File: config.mk
export PLATFORM = asap7
export DESIGN_NAME = register_writeback_unit
export DESIGN_NICKNAME = d
export VERILOG_FILES = /design/src/rtl/register_writeback_unit_pkg.sv /design/src/rtl/register_writeback_unit_fifo.sv /design/src/rtl/register_writeback_unit.sv
export SDC_FILE = /design/constraint.sdc
export NUM_CORES = 1
export LEC_CHECK = 0
export BUFFER_PORTS_ARGS = -buffer_cell BUFx2_ASAP7_75t_R
export CAP_MARGIN = 20
export CORE_UTILIZATION = 40
export CORNER = BC
export CTS_CLUSTER_DIAMETER = 30
export DETAILED_ROUTE_END_ITERATION = 12
export GPL_TIMING_DRIVEN = 0
export PLACE_DENSITY = 0.69
export SETUP_SLACK_MARGIN = 20.0
export SLEW_MARGIN = 20
export SYNTH_ARGS = -nofsm -noshare
export SYNTH_HDL_FRONTEND = slang
export SYNTH_SLANG_ARGS = --single-unit
File: constraint.sdc
# times in ps, capacitances in fF
create_clock -name clk -period 275 [get_ports clk]
set_clock_uncertainty 10 [all_clocks]
set_input_delay 41.25 -clock clk [delete_from_list [all_inputs] [get_ports clk]]
set_output_delay 41.25 -clock clk [all_outputs]
set_load 2 [all_outputs]
File: src/rtl/register_writeback_unit_pkg.sv
// rtl/register_writeback_unit_pkg.sv - shared types for the register writeback unit
`ifndef BIT_COUNT
`define BIT_COUNT 32
`endif

package register_writeback_unit_pkg;

   localparam int RWU_REG_COUNT = 32;
   localparam int RWU_ADR_W     = $clog2(RWU_REG_COUNT);
   localparam int RWU_DATA_W    = `BIT_COUNT;

   // One buffered late result: destination register plus value
   typedef struct packed {
      logic [RWU_ADR_W-1:0]  adr;
      logic [RWU_DATA_W-1:0] data;
   } wb_entry_t;

   // One pending bit per architectural register
   typedef logic [RWU_REG_COUNT-1:0] pending_vec_t;

endpackage

File: src/rtl/register_writeback_unit_fifo.sv
// rtl/register_writeback_unit_fifo.sv - late result FIFO with wrap-bit pointers
module late_result_fifo #(
   parameter int  DEPTH   = 4,
   parameter type entry_t = logic [7:0]
) (
   input  logic                   clk,
   input  logic                   reset,
   input  logic                   push,
   input  entry_t                 push_data,
   input  logic                   pop,
   output entry_t                 pop_data,
   output logic                   full,
   output logic                   empty,
   output logic [$clog2(DEPTH):0] count
);

   localparam int PW = $clog2(DEPTH);
   localparam logic [PW:0] PTR_ONE = {{PW{1'b0}}, 1'b1};

   entry_t      mem_q [DEPTH];
   logic [PW:0] wr_ptr_q, wr_ptr_d;
   logic [PW:0] rd_ptr_q, rd_ptr_d;
   logic        wr_en, rd_en;

   // Guard against overflow/underflow; the extra pointer bit tells full from empty
   always_comb begin
      empty    = (wr_ptr_q == rd_ptr_q);
      full     = (wr_ptr_q[PW] != rd_ptr_q[PW]) && (wr_ptr_q[PW-1:0] == rd_ptr_q[PW-1:0]);
      count    = wr_ptr_q - rd_ptr_q;
      wr_en    = push && !full;
      rd_en    = pop && !empty;
      wr_ptr_d = wr_en ? wr_ptr_q + PTR_ONE : wr_ptr_q;
      rd_ptr_d = rd_en ? rd_ptr_q + PTR_ONE : rd_ptr_q;
      pop_data = mem_q[rd_ptr_q[PW-1:0]];
   end

   // Pointer state; reset empties the FIFO
   always_ff @(posedge clk or posedge reset) begin
      if (reset) begin
         wr_ptr_q <= '0;
         rd_ptr_q <= '0;
      end else begin
         wr_ptr_q <= wr_ptr_d;
         rd_ptr_q <= rd_ptr_d;
      end
   end

   // Entry storage needs no reset; pointers define validity
   always_ff @(posedge clk) begin
      if (wr_en) mem_q[wr_ptr_q[PW-1:0]] <= push_data;
   end

endmodule

File: src/rtl/register_writeback_unit.sv
// rtl/register_writeback_unit.sv - register file write port arbiter with hazard scoreboard
module register_writeback_unit
   import register_writeback_unit_pkg::*;
#(
   parameter int REGISTER_COUNT = RWU_REG_COUNT,
   parameter int FIFO_DEPTH     = 4,
   parameter int STARVE_LIMIT   = 8
) (
   input  logic                              clk,
   input  logic                              reset,
   input  logic                              wbValid,
   input  logic [$clog2(REGISTER_COUNT)-1:0] wbAdr,
   input  logic [`BIT_COUNT-1:0]             wbData,
   output logic                              wbStall,
   input  logic                              lateValid,
   output logic                              lateReady,
   input  logic [$clog2(REGISTER_COUNT)-1:0] lateAdr,
   input  logic [`BIT_COUNT-1:0]             lateData,
   input  logic                              issueValid,
   input  logic [$clog2(REGISTER_COUNT)-1:0] issueAdr,
   input  logic [$clog2(REGISTER_COUNT)-1:0] rs1Adr,
   input  logic [$clog2(REGISTER_COUNT)-1:0] rs2Adr,
   output logic                              rs1Pending,
   output logic                              rs2Pending,
   output logic                              WriteEn,
   output logic [$clog2(REGISTER_COUNT)-1:0] rd1Adr,
   output logic [`BIT_COUNT-1:0]             Rd1
);

   localparam int ADR_W = $clog2(REGISTER_COUNT);
   localparam int CW    = $clog2(FIFO_DEPTH) + 1;
   localparam int SW    = $clog2(STARVE_LIMIT + 1);
   localparam logic [SW-1:0] STARVE_MAX = SW'(STARVE_LIMIT);

   wb_entry_t         late_entry, fifo_head;
   logic              late_push, fifo_pop, take_wb;
   logic              fifo_full, fifo_empty;
   logic [CW-1:0]     fifo_count;

   logic              we_q, we_d;
   logic [ADR_W-1:0]  adr_q, adr_d;
   logic [`BIT_COUNT-1:0] data_q, data_d;
   logic              from_fifo_q, from_fifo_d;
   pending_vec_t      pending_q, pending_d;
   logic [SW-1:0]     starve_q, starve_d;

   late_result_fifo #(
      .DEPTH   (FIFO_DEPTH),
      .entry_t (wb_entry_t)
   ) u_fifo (
      .clk       (clk),
      .reset     (reset),
      .push      (late_push),
      .push_data (late_entry),
      .pop       (fifo_pop),
      .pop_data  (fifo_head),
      .full      (fifo_full),
      .empty     (fifo_empty),
      .count     (fifo_count)
   );

   // Handshake, stall and hazard outputs, all from registered state
   always_comb begin
      late_entry.adr  = lateAdr;
      late_entry.data = lateData;
      lateReady       = (fifo_count < CW'(FIFO_DEPTH));
      late_push       = lateValid && !fifo_full;
      wbStall         = (starve_q == STARVE_MAX);
      rs1Pending      = (rs1Adr != '0) && pending_q[rs1Adr];
      rs2Pending      = (rs2Adr != '0) && pending_q[rs2Adr];
      WriteEn         = we_q;
      rd1Adr          = adr_q;
      Rd1             = data_q;
   end

   // Source select: a starved FIFO beats the pipeline, otherwise the pipeline wins
   always_comb begin
      take_wb  = 1'b0;
      fifo_pop = 1'b0;
      if (wbStall && !fifo_empty) fifo_pop = 1'b1;
      else if (wbValid)           take_wb  = 1'b1;
      else if (!fifo_empty)       fifo_pop = 1'b1;
   end

   // Next write-port contents; writes to x0 still consume their source but never enable
   always_comb begin
      we_d        = 1'b0;
      adr_d       = '0;
      data_d      = '0;
      from_fifo_d = 1'b0;
      if (take_wb) begin
         we_d   = (wbAdr != '0);
         adr_d  = wbAdr;
         data_d = wbData;
      end else if (fifo_pop) begin
         we_d        = (fifo_head.adr != '0);
         adr_d       = fifo_head.adr;
         data_d      = fifo_head.data;
         from_fifo_d = 1'b1;
      end
   end

   // Scoreboard: clear on the committed late write, then a same-edge issue re-sets it
   always_comb begin
      pending_d = pending_q;
      if (we_q && from_fifo_q && pending_q[adr_q]) pending_d[adr_q] = 1'b0;
      if (issueValid && issueAdr != '0)            pending_d[issueAdr] = 1'b1;
      pending_d[0] = 1'b0;
   end

   // Starvation counter: counts edges where the FIFO waits, saturating at the limit
   always_comb begin
      starve_d = starve_q;
      if (fifo_empty || fifo_pop)    starve_d = '0;
      else if (starve_q != STARVE_MAX) starve_d = starve_q + SW'(1);
   end

   // State registers
   always_ff @(posedge clk or posedge reset) begin
      if (reset) begin
         we_q        <= 1'b0;
         adr_q       <= '0;
         data_q      <= '0;
         from_fifo_q <= 1'b0;
         pending_q   <= '0;
         starve_q    <= '0;
      end else begin
         we_q        <= we_d;
         adr_q       <= adr_d;
         data_q      <= data_d;
         from_fifo_q <= from_fifo_d;
         pending_q   <= pending_d;
         starve_q    <= starve_d;
      end
   end

endmodule

==> qor.csv, run 1 <==
stage,metric,value,unit
finish,finalInstanceArea,217.2,sq um
worst_setup_path,startpoint_type,flip-flop,
finish,area_growth,28.40,%
grt,grt_max_degree,30,
timing,post-route-min-period,304.0,ps
worst_setup_path,worst_ep_required_time,224,ps
grt,grt_pass1_vias,13060,
power,powerDensity,35810,nW/um^2
synth,synth_top_area_cell,DFFHQNx1,
route,wl,4.431,mm
floorplan,dieWidth,22.56,um
placement,dpl_cell_area,187.3,sq um
timing,worst-slew-pin-transition,78.78,ps
floorplan,die_area,509.1,sq um
synth,synth.top_cell.area_share,0.2551,
clocking,htreeDepth,1,
placement,dp_hpwl,3.017,mm
worst_setup_path,rr_startpoint,u_fifo.rd_ptr_q[0],
power,power.total,7.777,mW
worst_setup_path,endpoint,rs1Pending,
synth,avgSynthCellArea,0.1275,sq um
finish,final_cell_mix,"BUFx2, AO21x1, NOR2x1, INVx1, DFFHQNx1",
worst_setup_path,rrSetupSlack,20,ps
worst_setup_path,critPathCaptureType,output port,
route,viasPerCell,6.875,
placement,gp_congestion,0.5631,
grt,grt_pass1_wl,6.801,mm
placement,io_buffers,132,
finish,fin_nets,1951,
timing,finalHoldViolCount,0,
route,wl_per_cell,2.186,um
worst_setup_path,r2r-end,u_fifo.mem_q[0][22],
worst_hold_path,min_path_cells,5,
finish,final_cells,2027,
grt,grt_usage,0.1041,
synth,ys.warnings.count,1,
synth,yosys.cell_types.count,29,
finish,n_fill_cell,2059,
clocking,clockBufferDepth,3,
timing,setup_ws,-28.99,ps
floorplan,die_h,22.56,um
worst_hold_path,hold_path.class,in2reg,
synth,synthesis.area,169.2,sq um
clocking,clkSinkCount,228,
timing,finalCritPeriodShare,1.105,
clocking,cts_tree,built,
timing,setup_viol,3,
route,drt_iter0_drc,294,
timing,fmax,3.290,GHz
worst_setup_path,critPathArrivalTime,253,ps
route,drc_errors,0,
power,total_leakage_power,124.4,nW
route,dr_total_vias,13940,
grt,overflow,0,
finish,final_common_cell,BUFx2,
timing,holdWs,4.612,ps
status,status,"complete, but fails checks",
clocking,numCtsBuffers,26,
synth,synth.area.top_cells,"DFFHQNx1, DFFASRHQNx1, AO21x1",
floorplan,io-pin-count,136,
worst_setup_path,crit_path_max_fanout,3,
floorplan,core,415.5,sq um
power,ir_worst_vdd,0.009627,V
finish,drive_gt1_frac,0.3655,
floorplan,std_cell_rows,75,
worst_setup_path,path_class,reg2out,
placement,dpl.cell_count,1690,
finish,diodes,0,
timing,report.final.slew_viol_count,0,
clocking,clock_latency,76,ps
run,drv_cap,0,
timing,rsz0062_at_grt,yes,
worst_setup_path,crit_start,pending_q[6],
synth,syn_inst,1327,
timing,slew_headroom,0.7538,
route,dr.pass1.iters,4,
floorplan,initial_core_util,0.4071,
worst_setup_path,ff2ff_path_depth,11,
clocking,cts-root-buf,BUFx4,
synth,ys_ff_latch,228,
route,ant_nets,0,
synth,yosysSeqAreaShare,0.4344,
status,violations,setup timing,
clocking,clk_pin_slew,13,ps
[stage by stage]
step / setup slack, ps / setup TNS [ps] / util
after CTS: -33.45 / -81.15 / 0.5156
after floorplan: 40.91 / 0 / -
after global routing: -38.64 / -85.39 / 0.5227
after detailed placement: -2.436 / -2.884 / 0.4507
final: -28.99 / -60.15 / 0.5227
after global placement: -0.3006 / -0.3006 / 0.4491
[timing repair]
item,CTS,global route
setup buffers,6,12
pin swaps,4,10
hold buffers,269,2
endpoints found under the setup margin,3,3
hold endpoints to repair,232,2
resized for setup,14,25
cloned,0,0
[layer usage]
| metal | up-vias | track usage | share of wire | wire length [um] |
|---|---|---|---|---|
| M7 | - | 0 | 0.0016 | 7 |
| M5 | 2 | 0.02354 | 0.033 | 148 |
| M3 | 879 | 0.2231 | 0.50 | 2232 |
| M4 | 130 | 0.01901 | 0.095 | 423 |
| M2 | 7536 | 0.2384 | 0.37 | 1618 |
| M1 | 5387 | - | - | - |
| M6 | 2 | 0 | 0 | 0 |
[power breakdown]
part | total [mW] | switching, mW | leakage (nW) | internal, mW
clock network | 1.01 | 0.457 | 5.25 | 0.556
registers | 2.72 | 0.449 | 32.5 | 2.27
logic | 4.05 | 1.94 | 86.6 | 2.11
[worst min path at each step]
stage                        from                 end  slack [ps]
finish                  wbData[1]              Rd1[1]           5
global route             wbAdr[0]           rd1Adr[0]         0.5
CTS                     lateValid  u_fifo.wr_ptr_q[0]         0.4
detailed placement  pending_q[15]       pending_q[15]          29
global placement    pending_q[15]       pending_q[15]          28
floorplan            pending_q[2]        pending_q[2]          27
[logic make-up after synthesis]
kind of cell,count (synthesis),synth area share
simple gates,433,0.2271
compound gates,401,0.2356
buf+inv,252,0.09119
flops,228,0.4344
xor+xnor,11,0.01060
fa+ha+maj,1,0.0007757
other cells,1,0.0002586
[layout make-up]
type / count / area (sq um) / area share
Clock inverter: 4 / 0.2333 / 0.001074
Sequential cell: 228 / 73.48 / 0.3383
Clock buffer: 44 / 6.197 / 0.02853
Buffer: 91 / 10.34 / 0.04759
Tap cell: 150 / 4.374 / 0.02014
Multi-Input combinational cell: 846 / 80.26 / 0.3695
Inverter: 161 / 7.057 / 0.03249
Tie cell: 80 / 3.499 / 0.01611
Timing Repair Buffer: 423 / 31.76 / 0.1462
[synthesized netlist by cell type]
library cell,n
XOR2x1,2
AO32x1,1
OAI21x1,11
AO21x2,20
NAND2x1,106
OR3x1,15
BUFx6f,19
AND3x1,91
NOR2x1,194
AND2x2,7
BUFx12f,1
OR5x1,7
AND4x1,9
BUFx3,12
OR4x1,2
OA21x2,4
MAJx2,1
XOR2x2,2
INVx1,161
OA211x2,80
AO21x1,255
AOI22x1,30
XNOR2x2,7
AND2x4,1
DFFHQNx1,148
DFFASRHQNx1,80
TIEHIx1,1
BUFx2,59
AND3x4,1
[sequential cells by signal, indices dropped and copies added, names as in the netlist, 3 cells and up]
signal	flops
rd1Adr	5
u_fifo.mem_q	148
u_fifo.wr_ptr_q	3
starve_q	4
pending_q	31
Rd1	32
u_fifo.rd_ptr_q	3
[critical path, cell delays in order (launching register included)]
cell and delay (ps):
DFFASRHQNx1 51, NAND2x1 8, OA211x2 27, OR3x1 19, OA211x2 25, OR3x1 19
OA21x2 13, BUFx3 13
No activity file was read; power rests on OpenSTA's default activity.
==> run 2, diff against run 1 <==
- CTS_BUF_LIST: not set -> BUFx4_ASAP7_75t_R
- clock period: 275 -> 310 ps (I/O delays scaled with it)
==> run 2 against run 1 <==
Compared with the run above:
- the run now ends clean
- first-iteration DRC count rose by 10%
- combinational power is 17% lower
- die area is the same
- sequential share of layout area grew 1.4 points
- total power down 14%
- design area decreased by 3.9%
- setup slack gained 33 ps
- register-to-register slack gained 43 ps
- utilization is 2.0 points lower
- via count shrank 2.7%
- clock power fell by 10%
- largest power group unchanged
- highest routed layer is now M5
==> qor.csv, run 2 (same netlist as run 1, synthesis figures left out) <==
stage,metric,value,unit
floorplan,core,415.5,sq um
finish,largest_reg_flops,148,
finish,multi_input_area,80.26,sq um
floorplan,std_cell_rows,75,
power,sequentialPowerShare,0.360,
power,clkPwrFrac,0.136,
grt,overflow,0,
worst_setup_path,startpoint_type,flip-flop,
timing,setup_ws,3.921,ps
timing,report.final.slew_viol_count,0,
floorplan,io-pin-count,136,
worst_setup_path,worst_ep_required_time,254,ps
finish,fin_nets,1863,
route,dr_total_vias,13560,
finish,n_fill_cell,2098,
timing,setup_viol,0,
power,powerDensity,32010,nW/um^2
worst_setup_path,critPathArrivalTime,250,ps
worst_setup_path,critPathCaptureType,output port,
finish,area_growth,23.41,%
placement,io_buffers,132,
clocking,cts-root-buf,BUFx4,
power,p_sw,2.489,mW
placement,gp_congestion,0.5631,
grt,grt_pass1_vias,12560,
grt,grt_usage,0.1015,
grt,grt_max_degree,30,
route,wl_per_cell,2.218,um
floorplan,initial_core_util,0.4071,
timing,fin_setup_tns,0,ps
worst_setup_path,crit_path_max_fanout,3,
clocking,htreeDepth,2,
floorplan,dieWidth,22.56,um
timing,rsz0062_at_grt,yes,
clocking,cts_tree,built,
finish,final_cell_mix,"BUFx2, AO21x1, NOR2x1, INVx1, DFFHQNx1",
floorplan,die_h,22.56,um
timing,slew_headroom,0.6872,
worst_setup_path,cp_cell_sequence,NAND2x1 > OA211x2 > OR3x1 > OA211x2 > OR3x1 > OA21x2 > BUFx3,
timing,fmax,3.267,GHz
clocking,clkSinkCount,228,
worst_setup_path,path_class,reg2out,
worst_setup_path,cpMaxStageDelayCell,DFFASRHQNx1,
route,drt_iter0_drc,324,
clocking,clk_pin_slew,14,ps
finish,final_common_cell,BUFx2,
route,viasPerCell,6.956,
finish,finalInstanceArea,208.8,sq um
timing,finalHoldViolCount,0,
timing,post-route-min-period,306.1,ps
worst_setup_path,max_stage_delay,52,ps
route,wl,4.323,mm
finish,drive_gt1_frac,0.3385,
placement,dpl_cell_area,187.3,sq um
power,pwr-share-comb,0.504,
timing,holdWs,3.257,ps
placement,dp_hpwl,3.017,mm
floorplan,die_area,509.1,sq um
route,ant_nets,0,
power,sw_frac_of_total,0.3726,
finish,final_util,0.5024,
finish,seqCellArea,73.48,sq um
clocking,numCtsBuffers,41,
status,status,"finished, final reports clean",
clocking,clockBufferDepth,3,
run,drv_cap,0,
grt,grt_pass1_wl,6.564,mm
power,ir_worst_vdd,0.007686,V
route,drc_errors,0,
power,p_int,4.192,mW
clocking,clock_latency,73,ps
timing,worst-slew-pin-transition,100.1,ps
worst_hold_path,hold_path.class,in2reg,
finish,diodes,0,
route,dr.pass1.iters,4,
power,total_leakage_power,117.3,nW
placement,dpl_worst_slack,22.06,ps
timing,finalCritPeriodShare,0.9874,
==> run 2: metrics by stage <==
step / cells / total power, mW
6_report: 1949 / 6.681
5_1_grt: 1949 / 6.896
4_1_cts: 1927 / 6.610
3_5_place_dp: 1690 / 5.628
3_3_place_gp: 1688 / 5.610
2_1_floorplan: 1406 / 5.105
==> run 2: timing repair <==
action	4_1_cts	5_1_grt
endpoints found under the setup margin	3	3
hold buffers	155	12
resized for setup	14	4
hold endpoints to repair	219	22
pin swaps	4	6
setup buffers	9	10
==> run 2: layout make-up <==
| type | count | area share |
|---|---|---|
| buffer | 91 | 0.04267 |
| sequential | 228 | 0.3520 |
| clock inverter | 12 | 0.003562 |
| multi-input combinational | 846 | 0.3845 |
| tap | 150 | 0.02095 |
| clock buffer | 61 | 0.02982 |
| inverter | 161 | 0.03380 |
| timing repair buffer | 320 | 0.1159 |
| tie | 80 | 0.01676 |
==> run 2: metal layers <==
| layer | vias to the layer above | GRT usage | wire, um |
|---|---|---|---|
| M1 | 5222 | - | - |
| M2 | 7373 | 0.2286 | 1593 |
| M3 | 820 | 0.2094 | 2114 |
| M4 | 142 | 0.02978 | 442 |
| M5 | 0 | 0.02663 | 173 |
| M6 | 0 | 0 | 0 |
| M7 | - | 0 | 0 |
==> run 2: worst paths after layout <==
path                       slack, ps            endpoint  depth (start not counted)          startpoint
max                                4          rs2Pending                          7        pending_q[6]
min                                3       pending_q[24]                          4         issueAdr[4]
max reg2reg                       63  u_fifo.rd_ptr_q[2]                          9  u_fifo.rd_ptr_q[0]
min reg2reg                       29       pending_q[31]                          1       pending_q[31]
max in group asynchronous        211             Rd1[31]                          5               reset
min in group asynchronous          6             Rd1[27]                          4               reset
==> run 2: critical path: cells and delay by family, from the launching register on <==
family,cells,cell delay (ps)
AOI/OAI and AO/OA,3,65
buffers and inverters,1,13
and+or+nand+nor,3,46
DFF,1,52
==> run 2: power by group through the flow <==
stage	clock network (mW)	registers (mW)	logic [mW]
after global routing	0.955	2.43	3.51
after CTS	0.912	2.41	3.29
final	0.907	2.41	3.37
after detailed placement	0	2.45	3.18
after global placement	0	2.45	3.16
after floorplan	0	2.41	2.69
==> run 3, diff against run 2 <==
- ABC_AREA: not set -> 1
==> run 3 against run 2 <==
Compared with the run above:
- routed wire length increased by 2.3%
- critical endpoint is now lateReady
- total power up 3.3%
- maximum frequency is 9.7% higher
- first-iteration DRC count shrank 45%
- area after synthesis rose by 6.9%
- sequential power is 4% lower
- clock power up 0.6%
- combinational power is 8.9% higher
- register-to-register slack got worse by 17 ps
- global-route usage is 0.17 points lower
- die area rose by 6.2%
==> qor.csv, run 3 <==
stage,metric,value,unit
placement,io_buffers,131,
worst_setup_path,rr_startpoint,u_fifo.wr_ptr_q[0],
timing,holdWs,5.255,ps
floorplan,die_h,23.26,um
worst_setup_path,crit_path_max_fanout,10,
floorplan,die_area,540.9,sq um
synth,synth.area.top_cells,"DFFHQNx1, DFFASRHQNx1, NAND2x1",
route,drc_errors,0,
clocking,clock_latency,72,ps
finish,area_growth,21.84,%
timing,finalCritPeriodShare,0.9004,
synth,syn_inst,1450,
route,m3WireLength,2.243,mm
worst_setup_path,worst_ep_required_time,254,ps
finish,seqCellArea,73.48,sq um
clocking,clockBufferDepth,3,
clocking,htreeDepth,2,
worst_setup_path,startpoint_type,flip-flop,
worst_setup_path,path_class,reg2out,
clocking,numCtsBuffers,42,
worst_setup_path,endpoint,lateReady,
timing,fmax,3.583,GHz
worst_hold_path,hold_path.class,in2reg,
timing,slew_headroom,0.6766,
power,ir_worst_vdd,0.007956,V
timing,post-route-min-period,279.1,ps
route,ant_nets,0,
route,wl_m2,1.623,mm
route,wl_per_cell,2.123,um
grt,grt_max_degree,34,
status,status,"finished, final reports clean",
grt,grt_usage,0.09975,
placement,gp_congestion,0.5630,
floorplan,std_cell_rows,78,
floorplan,initial_core_util,0.4044,
run,drv_cap,0,
clocking,cts_tree,built,
route,dr_total_vias,13790,
finish,final_common_cell,BUFx2,
grt,grt_pass1_wl,6.825,mm
grt,grt_pass1_vias,13210,
clocking,cts-root-buf,BUFx4,
finish,n_fill_cell,2312,
timing,finalHoldViolCount,0,
power,total_leakage_power,124.9,nW
synth,avgSynthCellArea,0.1247,sq um
timing,report.final.slew_viol_count,0,
worst_setup_path,rrSetupSlack,46,ps
synth,synth_top_area_cell,DFFHQNx1,
finish,fin_nets,1995,
synth,ys.warnings.count,1,
floorplan,io-pin-count,136,
synth,synth_most_common_cell,NAND2x1,
synth,synthTopCellsByCount,"NAND2x1, AO21x1, INVx1",
route,viasPerCell,6.618,
clocking,clk_pin_slew,14,ps
placement,dp_hpwl,3.173,mm
worst_setup_path,crit_start,u_fifo.rd_ptr_q[1],
synth,ys_async_sr_fraction,0.3509,
synth,synthesis.area,180.7,sq um
timing,worst-slew-pin-transition,103.5,ps
grt,overflow,0,
synth,dominantRegCellSynth,DFFHQNx1,
route,wl_m4,433,um
worst_setup_path,critPathCaptureType,output port,
route,wl,4.422,mm
power,power.total,6.900,mW
power,powerDensity,31330,nW/um^2
finish,multi_input_area,88.37,sq um
timing,rsz0062_at_grt,yes,
floorplan,dieWidth,23.26,um
finish,diodes,0,
finish,largest_reg_flops,148,
timing,setup_viol,0,
worst_setup_path,r2r-end,Rd1[11],
floorplan,core,446.9,sq um
synth,ys_ff_latch,228,
route,dr.pass1.iters,4,
synth,yosysSeqAreaShare,0.4065,
worst_setup_path,critPathArrivalTime,223,ps
timing,fin_setup_tns,0,ps
finish,drive_gt1_frac,0.3425,
finish,final_cell_mix,"BUFx2, NAND2x1, AO21x1, INVx1, DFFHQNx1",
synth,yosys.cell_types.count,34,
route,drt_iter0_drc,178,
synth,synth.top_cell.area_share,0.2388,
clocking,clkSinkCount,228,
worst_setup_path,ff2ff_path_depth,10,
==> run 3: worst min-delay path by stage <==
stage / end / cells past startpoint / start / slack [ps]
floorplan: starve_q[1] / 1 / starve_q[1] / 30
global placement: starve_q[1] / 1 / starve_q[1] / 32
detailed placement: starve_q[1] / 1 / starve_q[1] / 33
CTS: pending_q[24] / 4 / issueAdr[3] / 0.1
global route: u_fifo.mem_q[3][10] / 4 / lateData[10] / 0.01
finish: u_fifo.mem_q[3][10] / 4 / lateData[10] / 5
==> run 3: metal layers <==
metal,share of wire,GRT usage,vias up
M1,-,-,5401
M2,0.37,0.2238,7454
M3,0.51,0.2152,799
M4,0.098,0.02185,132
M5,0.027,0.02222,0
M6,0,0,0
M7,0,0,-
==> run 3: layout make-up <==
cell class	count	share of cell area
plain buffers	85	0.03999
multi-input cells	909	0.4013
clock inverters	5	0.001457
flip-flops and latches	228	0.3337
clock buffers	65	0.03012
inverters	227	0.04588
repair buffers	328	0.1110
tie cells	80	0.01589
well taps	156	0.02066
==> run 3: worst max-delay path, stage by stage, from the launching register on <==
cell         delay (ps)
DFFASRHQNx1          51
INVx2                15
BUFx3                23
OA21x2               22
XOR2x2               24
BUFx2                15
==> run 3: cell families (layout without fill, tap and decap cells) <==
kind of cell | count (synthesis) | in the layout | share of synthesized area
AOI/OAI and AO/OA | 465 | 465 | 0.2597
and+or+nand+nor | 435 | 435 | 0.2212
buffers and inverters | 312 | 710 | 0.1043
DFF | 228 | 228 | 0.4065
xor gates and xnor gates | 9 | 9 | 0.007986
other | 1 | 80 | 0.0002420
==> run 3: per-stage QoR <==
step                setup WS, ps  utilization  area (sq um)  cells
detailed placement         55.64       0.4452         199.0   1818
CTS                        24.09       0.4909         219.4   2073
finish                     30.88       0.4927         220.2   2083
global route               17.68       0.4927         220.2   2083
global placement           35.31       0.4437         198.3   1816
floorplan                  79.21            -         184.2   1529
==> run 3: what timing repair did <==
action,in CTS,in global routing
resized for setup,1,2
setup endpoints to repair,1,3
setup buffers,0,3
pin swaps,0,0
hold buffers,185,7
hold endpoints to repair,204,8
==> run 3: where the power goes <==
group          leakage, nW  switching, mW  internal, mW
Clock                 5.14          0.414         0.499
Sequential            31.8          0.325          2.00
Combinational         87.9           1.94          1.72
